## src/rtl/uart_pkg.sv

```systemverilog
// uart_pkg: shared constants and types for the UART timing blocks.
// The optional fractional divisor is built in with UART_BAUD_FRAC_EN.
package uart_pkg;

  localparam int DIV_W_DEF = 16;
  localparam int OSR_DEF   = 16;
  localparam int FRAC_W    = 4;

  typedef logic [DIV_W_DEF-1:0]       div_t;
  typedef logic [$clog2(OSR_DEF)-1:0] phase_t;

endpackage

```

## src/rtl/uart_frac_acc.sv

```systemverilog
// uart_frac_acc: fractional divisor accumulator. Each tick adds F; a carry-out
// stretches the following oversample period by one clk. Built only with UART_BAUD_FRAC_EN.
`ifdef UART_BAUD_FRAC_EN
module uart_frac_acc
  import uart_pkg::*;
(
  input  logic              clk,
  input  logic              rst,
  input  logic              clr,
  input  logic              tick,
  input  logic [FRAC_W-1:0] frac,
  output logic              ext
);

  logic [FRAC_W-1:0] acc;

  always_ff @(posedge clk) begin
    if (rst || clr) begin
      acc <= '0;
      ext <= 1'b0;
    end else if (tick) begin
      {ext, acc} <= {1'b0, acc} + {1'b0, frac};
    end
  end

endmodule
`endif

```

## src/rtl/uart_baud_gen.sv

```systemverilog
// uart_baud_gen: oversample (os_tick) and bit (bit_tick) strobes from the baud divisor.
// Define UART_BAUD_FRAC_EN to use baud_div[DIV_W+3:DIV_W] as a 4-bit fractional divisor.
module uart_baud_gen
  import uart_pkg::*;
#(
  parameter int DIV_W = DIV_W_DEF,
  parameter int OSR   = OSR_DEF
) (
  input  logic                    clk,
  input  logic                    rst,
  input  logic [31:0]             baud_div,
  input  logic                    en,
  input  logic                    restart,
  output logic                    os_tick,
  output logic                    bit_tick,
  output logic [$clog2(OSR)-1:0]  os_phase,
  output logic                    div_zero
);

  localparam int PW = $clog2(OSR);

  logic [DIV_W-1:0] div_new;
  logic [DIV_W-1:0] div_q;
  logic [DIV_W-1:0] div_cnt;
  logic [PW-1:0]    phase;
  logic             os_q;
  logic             bit_q;
  logic             div_chg;
  logic             realign;
  logic             at_term;
  logic             fire;
  logic             ext;
  logic             unused_baud;

  assign div_new  = baud_div[DIV_W-1:0];
  assign div_zero = (div_new == '0);

`ifdef UART_BAUD_FRAC_EN
  logic [FRAC_W-1:0] frac_new;
  logic [FRAC_W-1:0] frac_q;

  assign frac_new    = baud_div[DIV_W+FRAC_W-1:DIV_W];
  assign unused_baud = ^baud_div[31:DIV_W+FRAC_W];
  assign div_chg     = (div_new != div_q) || (frac_new != frac_q);

  always_ff @(posedge clk) begin
    if (rst) frac_q <= '0;
    else     frac_q <= frac_new;
  end

  uart_frac_acc u_frac_acc (
    .clk  (clk),
    .rst  (rst),
    .clr  (restart || div_chg),
    .tick (fire),
    .frac (frac_q),
    .ext  (ext)
  );
`else
  assign unused_baud = ^baud_div[31:DIV_W];
  assign div_chg     = (div_new != div_q);
  assign ext         = 1'b0;
`endif

  // A stalled divisor (0) pins the counters at zero just like a realignment.
  assign realign = restart || div_chg || (div_q == '0);
  assign at_term = (div_cnt == div_q - DIV_W'(1) + DIV_W'(ext));
  assign fire    = !realign && en && at_term;

  // NOTE: state registers use non-blocking assignments so every flop samples
  // pre-edge values regardless of statement order inside the block.
  always_ff @(posedge clk) begin
    if (rst) begin
      div_q   <= '0;
      div_cnt <= '0;
      phase   <= '0;
      os_q    <= 1'b0;
      bit_q   <= 1'b0;
    end else begin
      div_q <= div_new;
      os_q  <= fire;
      bit_q <= fire && (phase == PW'(OSR - 1));
      if (realign) begin
        div_cnt <= '0;
        phase   <= '0;
      end else if (fire) begin
        div_cnt <= '0;
        phase   <= phase + PW'(1);
      end else if (en) begin
        div_cnt <= div_cnt + DIV_W'(1);
      end
    end
  end

  assign os_tick  = os_q;
  assign bit_tick = bit_q;
  assign os_phase = phase;

endmodule

```

## config.mk

```make
export PLATFORM = asap7
export DESIGN_NAME = uart_baud_gen
export DESIGN_NICKNAME = d
export VERILOG_FILES = /design/src/rtl/uart_pkg.sv /design/src/rtl/uart_frac_acc.sv /design/src/rtl/uart_baud_gen.sv
export SDC_FILE = /design/constraint.sdc
export NUM_CORES = 1
export LEC_CHECK = 0
export ABC_AREA = 1
export BUFFER_PORTS_ARGS = -buffer_cell BUFx4_ASAP7_75t_R
export CORE_MARGIN = 2
export CORE_UTILIZATION = 60
export CORNER = BC
export DETAILED_ROUTE_END_ITERATION = 8
export GPL_TIMING_DRIVEN = 1
export MAX_ROUTING_LAYER = M5
export PLACE_DENSITY_LB_ADDON = 0.12
export SLEW_MARGIN = 20
export SYNTH_ARGS = -nofsm -noshare
export SYNTH_HDL_FRONTEND = slang
export SYNTH_SLANG_ARGS = --single-unit
```

## constraint.sdc

```tcl
# times in ps, capacitances in fF
create_clock -name clk -period 360 [get_ports clk]
set_clock_uncertainty 15 [all_clocks]
set_input_delay 18 -clock clk [delete_from_list [all_inputs] [get_ports clk]]
set_output_delay 18 -clock clk [all_outputs]
set_load 3 [all_outputs]
```

After elaboration in Yosys (flattened, before gate mapping). Index checks and enable logic that the tools add are counted. W data, S select, Z words.

Register bits after elaboration: 38. Latch bits: 0. RAM bits: 0. ROM bits: 0. Word-level logic and storage cells: 21. Memories kept: 0.

$add $sub $neg: 3. $mul: 0. Divide/modulo/power cells: 0. $lt $le $gt $ge: 0. Equal/unequal tests: 3. Shift-type cells: 0. Multiplexer cells: 0. Bitwise operators: 0. Reductions and logical operators: 10.

Operator list (count): $logic_not A16 Y1 (2); $add A16 B1 Y16 const B (1); $eq A16 B16 Y1 (1); $ne A16 B16 Y1 (1); $sub A16 B1 Y16 const B (1); $add A4 B1 Y4 const B (1); $eq A4 B4 Y1 const B (1); $logic_and A1 B1 Y1 (3); $reduce_or A3 Y1 (1); $logic_or A1 B1 Y1 (2); $reduce_or A2 Y1 (1); $logic_not A1 Y1 (1).

Depth between registers and ports, before layout. Gate-level depths: netlist of run 1.

Depth in word-level cells: 7. Gate-level depth with buffers: 14.

Worst setup path after synthesis of run 1. OpenSTA, ideal clock, no wires.

Kind: reg-to-reg. From: reg div_q[0]. To: reg div_cnt[11]. Arrival: 267.0 ps. Data required time: 329.7 ps. Setup slack: 62.7 ps. Cell stages (with the launch flop): 13. Path buffers: 1. Clock period less this slack: 297.3 ps. Path through: DFFHQNx1 -> NAND2x2 -> NOR2x2 -> NAND2x2 -> NOR2x2 -> AOI21x1 -> INVx2 -> NAND3x1 -> INVx2 -> NAND3x1 -> OAI21x1 -> BUFx12f -> NOR2x2.

Word-level cells in the longest chain between the ends: 7.

Ends and longest elaborated chain: start, declared (RTL line uart_baud_gen.sv:23) `logic [DIV_W-1:0] div_q;`; start signal, assigned (RTL line uart_baud_gen.sv:80) `div_q <= div_new;`; parallel branches: the longest is 6 deep, another holds $sub A16 B1 Y16; $reduce_or A3 Y1 (no line) *; end signal, assigned (RTL line uart_baud_gen.sv:90) `div_cnt <= div_cnt + DIV_W'(1);`; end, declared (RTL line uart_baud_gen.sv:24) `logic [DIV_W-1:0] div_cnt;`.

Mark *: on every way between the ends. A chain may end at the register's enable or synchronous reset.

Final worst setup path of run 1.
From: reg div_q[1]. To: reg div_cnt[1].

Same word-level chain as after synthesis.

==> metrics.md, run 1 <==
| Metric | Value |
|---|---|
| Crit end category | `register` |
| Core Area | `81.8 µm²` |
| Synth area leader | `DFFHQNx1` |
| Synth async-reset ratio | `0%` |
| Post-Synthesis Cells | `428` |
| First-pass GRT wire length | `1510 µm` |
| DRT iter0 DRCs | `34` |
| M3 wire len | `461 µm` |
| Crit-path max FO | `11` |
| Synth Cell Area | `51.3 µm²` |
| FP Rows | `33` |
| H-tree depth | `2` |
| PwrDens | `6630 nW/µm²` |
| Yosys top cell area share | `~22%` |
| Setup_tns | `0 ps` |
| NetSw | `130 µW` |
| Fin crit share | `89.1%` |
| Starting Density | `between 60 and 70%` |
| TritonCTS Sinks | `38` |
| CTS Buffer Depth | `2` |
| Routed WL | `between 900 and 1000 µm` |
| Length of routed M4 wiring | `58 µm` |
| First-pass detailed-route iteration total | `3` |
| Total global-route track usage | `between 8 and 9%` |
| Nets@finish | `approximately 520` |
| M2 WL | `355 µm` |
| Critical path type | `register to register` |
| Worst Max-Slew Pin Slew | `75.2 ps` |
| Slew HR | `76.5%` |
| Largest cells by area after synthesis | `DFFHQNx1 22%, NOR2x1 13%, XOR2x2 12%` |
| Final setup vio count | `0` |
| Die W | `13.2 µm` |
| Root Buffer | `BUFx2` |
| Syn Nets | `464` |
| Req. time, crit path | `roughly 370 ps` |
| Largest net degree at the start of global routing | `15` |
| Sw Ratio | `33.8%` |
| Max Used Layer | `M5` |
| CP Launch Type | `register` |
| Routed vias | `3351` |
| Setup ws final | `39.2 ps` |
| Die area | `176 µm²` |
| Slew Limit Fails | `0` |
| DR WL/cell | `1.65 µm` |
| Sequential area share after synthesis | `21.6%` |
| Post-CTS Setup Bufs | `0` |
| Number of global-route vias before repair | `3313` |
| Netlist cell types | `28` |
| Area Overhead vs Synth | `13.4%` |
| DR vias/cell | `between 6 and 7` |
| Synth Warn # | `1` |
| Die H | `13.2 µm` |
| Min-delay worst type | `primary input to register` |
| DRC viols | `0` |
| Dpl ws | `44.6 ps` |
| Status | `complete, no violations` |
| Clk slew on worst S/H paths | `29 ps` |
| Max cap viols | `0` |
| Avg Inst Size Synth | `0.120 µm²` |
| #FFs+latches synth | `38` |
| CTS tree | `built` |
| Maximum VDD drop | `0.00232 V` |
| Cts bufs inserted | `5` |
| Clock latency on the worst-skew pair | `just over 40 ps` |
| Leak pwr | `approximately 0.037 µW` |
| Clk pwr share | `24.6%` |
| Congestion Overflow GR | `0` |
| Antenna Cells | `0` |
| DP HPWL | `738 µm` |
| Logic gate share of total power | `31.8%` |
| GP Congestion | `roughly 0.63` |
| Internal power | `255 µW` |
| RSZ-0062 raised after global routing | `no` |
| Main synth FF type | `DFFHQNx1` |
| Worst Path Arrival | `335 ps` |
| Fmax achieved | `3120 MHz` |
| Final min period | `between 300 and 400 ps` |
| PortBufs | `26` |
| Antenna Nets Post-Route | `0` |
| Number of primary I/O pins | `43` |
| Sequential fraction of design power | `43.7%` |
| Final Hold Fails | `0` |
| Share of cells above drive strength 1 | `33.5%` |
final timing paths:
path | startpoint | end | slack, ps | depth (start not counted)
worst max register to register | div_q[1] | div_cnt[1] | 39 | 12
worst min register to register | os_phase[2] | os_phase[2] | 35 | 3
worst max-delay path | div_q[1] | div_cnt[1] | 39 | 12
worst min-delay path | baud_div[5] | div_q[5] | 3 | 4
placed cells by master (no fill, tap or decap), drive strengths merged:
| cell | netlist | routed |
|---|---|---|
| NOR3 | 11 | 11 |
| NAND2 | 69 | 69 |
| AND4 | 4 | 4 |
| XNOR2 | 13 | 13 |
| AOI21 | 11 | 11 |
| AND3 | 2 | 2 |
| OR5 | 2 | 2 |
| AOI22 | 2 | 2 |
| AO21 | 4 | 4 |
| INV | 60 | 60 |
| OAI21 | 21 | 21 |
| OA21 | 3 | 3 |
| OAI22 | 2 | 2 |
| NOR2 | 87 | 87 |
| DFFHQN | 38 | 38 |
| NAND3 | 26 | 26 |
| OR4 | 2 | 2 |
| AND2 | 20 | 20 |
| XOR2 | 37 | 37 |
| BUF | 14 | 73 |
timing repair:
action	4_1_cts	5_1_grt
resized for setup	0	0
endpoints found under the hold margin	19	0
hold buffers	35	0
Yosys cell counts, types with 4 or more instances:
cell type / n
AND2x2: 20
OAI21x1: 21
XNOR2x2: 12
NAND3x1: 26
NAND2x1: 67
NOR3x1: 11
INVx1: 57
XOR2x2: 37
NOR2x1: 74
AO21x1: 4
BUFx2: 10
AND4x1: 4
NOR2x2: 13
DFFHQNx1: 38
AOI21x1: 11
flip-flops by register name (all words and copies together) (netlist names):
name and cells:
div_q 16, div_cnt 16, os_phase 4, os_tick 1
bit_tick 1
critical path, stage by stage, from the launching register on:
cell      delay, ps
DFFHQNx1         61
NAND2x2          26
NOR2x2           27
NAND2x2          30
NOR2x2           22
AOI21x1          22
INVx2             9
NAND3x1          15
INVx2             8
NAND3x1          12
OAI21x1          11
BUFx3            28
NOR2x1           12
metrics by stage:
stage                     cells  hold WS [ps]  total power [µW]  utilization (%)  instance area, µm²
after floorplan             428          5.15               271                -                51.3
after global placement      510          23.6               287             67.1                54.9
final                       553          3.07               386             71.1                58.2
after CTS                   553          2.89               385             71.1                58.2
after global routing        553          2.56               396             71.1                58.2
after detailed placement    510          23.7               288             67.1                54.9
final cells by class:
cell class	count	area, µm²
Timing Repair Buffer	65	5.55
Sequential cell	38	11.1
Inverter	60	2.67
Fill cell	488	23.6
Clock buffer	8	0.714
Tap cell	66	1.92
Multi-Input combinational cell	316	36.2
power by group through the flow:
stage | clock network, µW | registers [µW] | logic [µW]
CTS | 94.9 | 168 | 122
finish | 94.8 | 168 | 122
detailed placement | 0 | 174 | 114
global route | 99.2 | 169 | 128
global placement | 0 | 174 | 113
floorplan | 0 | 170 | 101
cells by family after synthesis:
family                    after synthesis  share of synthesized area, %
AOI/OAI and AO/OA                      43                          9.69
xor gates and xnor gates               50                          15.7
buffers and inverters                  74                          7.81
DFF                                    38                          21.6
and+or+nand+nor                       223                          45.3
routing by layer:
layer,track usage (%),vias to the layer above
M4,1.47,25
M5,1.96,0
M6,-,0
M7,-,-
M3,13.8,111
M2,14.0,1788
M1,-,1427
No activity file was read; power rests on OpenSTA's default activity.
==> run 2: changes to the inputs <==
--- a/config.mk
+++ b/config.mk
@@ -5,10 +5,9 @@
 export SDC_FILE = /design/constraint.sdc
 export NUM_CORES = 1
 export LEC_CHECK = 0
-export ABC_AREA = 1
 export BUFFER_PORTS_ARGS = -buffer_cell BUFx4_ASAP7_75t_R
 export CORE_MARGIN = 2
-export CORE_UTILIZATION = 60
+export CORE_UTILIZATION = 58
 export CORNER = BC
 export DETAILED_ROUTE_END_ITERATION = 8
 export GPL_TIMING_DRIVEN = 1
==> run 2 against run 1 <==
Net effect: count of clock-buffer cells in the layout shrank 1; register-to-register slack lost 7 ps; first-iteration DRC count grew 140%; synthesized cell count shrank 35%.
==> metrics.md, run 2 <==
| Metric | Value |
|---|---|
| Avg Inst Size Synth | `0.133 µm² (+11%)` |
| Req. time, crit path | `385 ps (+10 ps)` |
| WHS Endpoint | `os_tick` |
| CP Launch Type | `register` |
| Syn Nets | `316 (-32%)` |
| First-pass GRT wire length | `1160 µm (-23%)` |
| Core Area | `62.2 µm² (-24%)` |
| Critical path type | `register to register` |
| Share of cells above drive strength 1 | `47.4% (+14 points)` |
| Cts bufs inserted | `5 (unchanged)` |
| GP Congestion | `0.624 (-1.1%)` |
| Total global-route track usage | `7.78% (-0.64 points)` |
| Slew Limit Fails | `0 (unchanged)` |
| Clk slew on worst S/H paths | `31 ps (+2 ps)` |
| Largest family of logic cells by synthesized area | `simple AND/OR/NAND/NOR gates` |
| Top post-synthesis cells by count | `38 x DFFHQNx1, 30 x AND2x2, 25 x XNOR2x2, 20 x INVx1, 19 x AND3x1` |
| PortBufs | `26 (unchanged)` |
| Xor and xnor area share after synthesis | `17.3% (+1.6 points)` |
| Final core occ | `71.5% (+0.42 points)` |
| Reg2Reg Setup Slack | `32 ps (-7 ps)` |
| Largest cells by area after synthesis | `DFFHQNx1 30%, XNOR2x2 11%, AND2x2 7.0%` |
| Max cap viols | `0 (unchanged)` |
| Length of routed M4 wiring | `43 µm (-26%)` |
| Die H | `12.0 µm (-9.3%)` |
| Post-synthesis compound-gate area fraction | `13.6% (+4.0 points)` |
| Largest net degree at the start of global routing | `18 (+3)` |
| DP HPWL | `551 µm (-25%)` |
| Hold Startpoint | `rst` |
| Nets@finish | `377 (-28%)` |
| Crit end category | `register` |
| Synth Warn # | `1 (unchanged)` |
| DRC viols | `0 (unchanged)` |
| Worst r2r dst | `div_cnt[7]` |
| Main synth FF type | `DFFHQNx1` |
| Crit-path max FO | `16 (+5)` |
| Synth async-reset ratio | `0% (unchanged)` |
| Slew HR | `74.4% (-2.1 points)` |
| CP max stage delay | `53 ps (-8 ps)` |
| Synth area leader | `DFFHQNx1` |
| First-pass detailed-route iteration total | `2 (-1)` |
| #FFs+latches synth | `38 (unchanged)` |
| PwrDens | `8150 nW/µm² (+23%)` |
| Antenna Cells | `0 (unchanged)` |
| M2 WL | `281 µm (-21%)` |
| Fmax achieved | `3050 MHz (-2.3%)` |
| Number of primary I/O pins | `43 (unchanged)` |
| FP Rows | `29 (-12%)` |
| DR vias/cell | `6.84 (+13%)` |
| Starting Density | `60.0% (-2.7 points)` |
| Hold depth | `5 (+1)` |
| RSZ-0062 raised after global routing | `no` |
| Congestion Overflow GR | `0 (unchanged)` |
| Number of global-route vias before repair | `2581 (-22%)` |
| Critical Path Stages | `7 (-5)` |
| DR WL/cell | `1.81 µm (+9.7%)` |
| Sequential area share after synthesis | `29.7% (+8.1 points)` |
| TritonCTS Sinks | `38 (unchanged)` |
| Post-Synthesis Cells | `280 (-35%)` |
| Cell with the most instances after synthesis | `DFFHQNx1` |
| CP cell instances | `AND4x2, AND5x1, XNOR2x2, OR3x1, OR5x1, OA31x2, AND2x2` |
| Commonest non-fill, non-tap cell in the layout | `BUFx2` |
| Synth Cell Area | `37.3 µm² (-27%)` |
| Post-CTS Setup Bufs | `0 (unchanged)` |
| CTS tree | `built` |
| H-tree depth | `2 (unchanged)` |
| Commonest non-fill, non-tap cells in the layout | `40 x BUFx2, 38 x DFFHQNx1, 30 x AND2x2, 26 x BUFx4, 25 x XNOR2x2` |
| Routed WL | `723 µm (-21%)` |
| Simple-gate share of the synthesized area | `34.6% (-11 points)` |
| Yosys top cell area share | `29.7% (+8.1 points)` |
| Die W | `12.0 µm (-9.3%)` |
| Worst Max-Slew Pin Slew | `82.0 ps (+6.76 ps)` |
| Leak pwr | `0.0285 µW (-22%)` |
| Status | `complete, no violations` |
| Worst Path Arrival | `353 ps (+18 ps)` |
| Resized Gates After CTS | `0 (unchanged)` |
| Crit-path slowest cell | `DFFHQNx1` |
| Final setup vio count | `0 (unchanged)` |
| Adder-cell area share of the yosys netlist | `0% (unchanged)` |
| Buf+Inv Stages, Crit Path | `0 (-3)` |
| DRT iter0 DRCs | `83 (+140%)` |
| Final min period | `328 ps (+7.43 ps)` |
| Min-delay worst type | `primary input to register` |
| Family with the most delay on the worst path | `simple AND/OR/NAND/NOR gates` |
| Clock latency on the worst-skew pair | `41 ps (about the same)` |
| R2R depth | `7 (-5)` |
| Final Hold Fails | `0 (unchanged)` |
| Routed vias | `2737 (-18%)` |
| Fin crit share | `91.2% (+2.1 points)` |
| Antenna Nets Post-Route | `0 (unchanged)` |
| Root Buffer | `BUFx2` |
| Area Overhead vs Synth | `19.2%` |
| Netlist cell types | `34 (+21%)` |
| Maximum VDD drop | `0.00299 V (+29%)` |
| Setup_tns | `0 ps (unchanged)` |
| Die area | `144 µm² (-18%)` |
| CTS Buffer Depth | `2 (unchanged)` |
| M3 wire len | `362 µm (-21%)` |
| Critical R2R Launch | `div_q[2]` |
==> run 2: worst register-to-register path, stage by stage, from the launching register on <==
cell	delay, ps
DFFHQNx1	53
AND4x2	50
AND5x1	42
XNOR2x2	31
OR3x1	22
OR5x1	47
OA31x2	38
AND2x2	30
==> run 2: logic make-up (layout without fill, tap and decap cells) <==
group | count (synthesis) | count (layout)
buffers and inverters | 30 | 92
flip-flops | 38 | 38
XOR/XNOR | 40 | 40
AND/OR/NAND/NOR | 134 | 134
AO/OA/AOI/OAI | 38 | 38
==> run 2: worst max path at each step <==
stage / from / end / slack, ps
finish: div_q[2] / div_cnt[7] / 32
global route: div_q[2] / div_cnt[7] / 24
CTS: div_q[2] / div_cnt[7] / 35
detailed placement: div_q[2] / div_cnt[7] / 34
global placement: div_q[2] / div_cnt[7] / 37
floorplan: div_q[1] / div_cnt[0] / 61
==> run 2: stage by stage <==
stage	setup WS, ps	instances	hold WS [ps]	total power, µW	instance area (µm²)
floorplan	60.9	280	5.95	230	37.3
global placement	36.8	357	25.2	244	41.0
detailed placement	34.4	357	25.4	245	41.0
CTS	34.8	400	2.88	361	44.5
global route	24.3	400	0.775	370	44.5
finish	31.8	400	2.38	362	44.5
==> run 2: cell type report <==
cell class | instances | area, µm²
Clock buffer | 7 | 0.831
Clock inverter | 1 | 0.0729
Fill cell | 325 | 17.7
Inverter | 20 | 0.875
Multi-Input combinational cell | 212 | 24.5
Sequential cell | 38 | 11.1
Tap cell | 58 | 1.69
Timing Repair Buffer | 64 | 5.47
==> run 2: power by group <==
group          internal [µW]  total [µW]  leakage [µW]  switching [µW]
clock                   57.9         114      0.000723            56.2
sequential               160         167       0.00618            6.36
combinational           46.3        81.6        0.0216            35.2
==> run 2: timing repair <==
| action | in CTS | in global routing |
|---|---|---|
| hold buffers | 35 | 0 |
| endpoints found under the setup margin | 0 | 0 |
| endpoints found under the hold margin | 20 | 0 |
==> run 2: layer usage <==
layer / track usage (%) / share of wire (%)
M5: 2.60 / 5.0
M3: 12.4 / 50
M6: - / 0
M7: - / 0
M2: 12.4 / 39
M4: 1.54 / 5.9
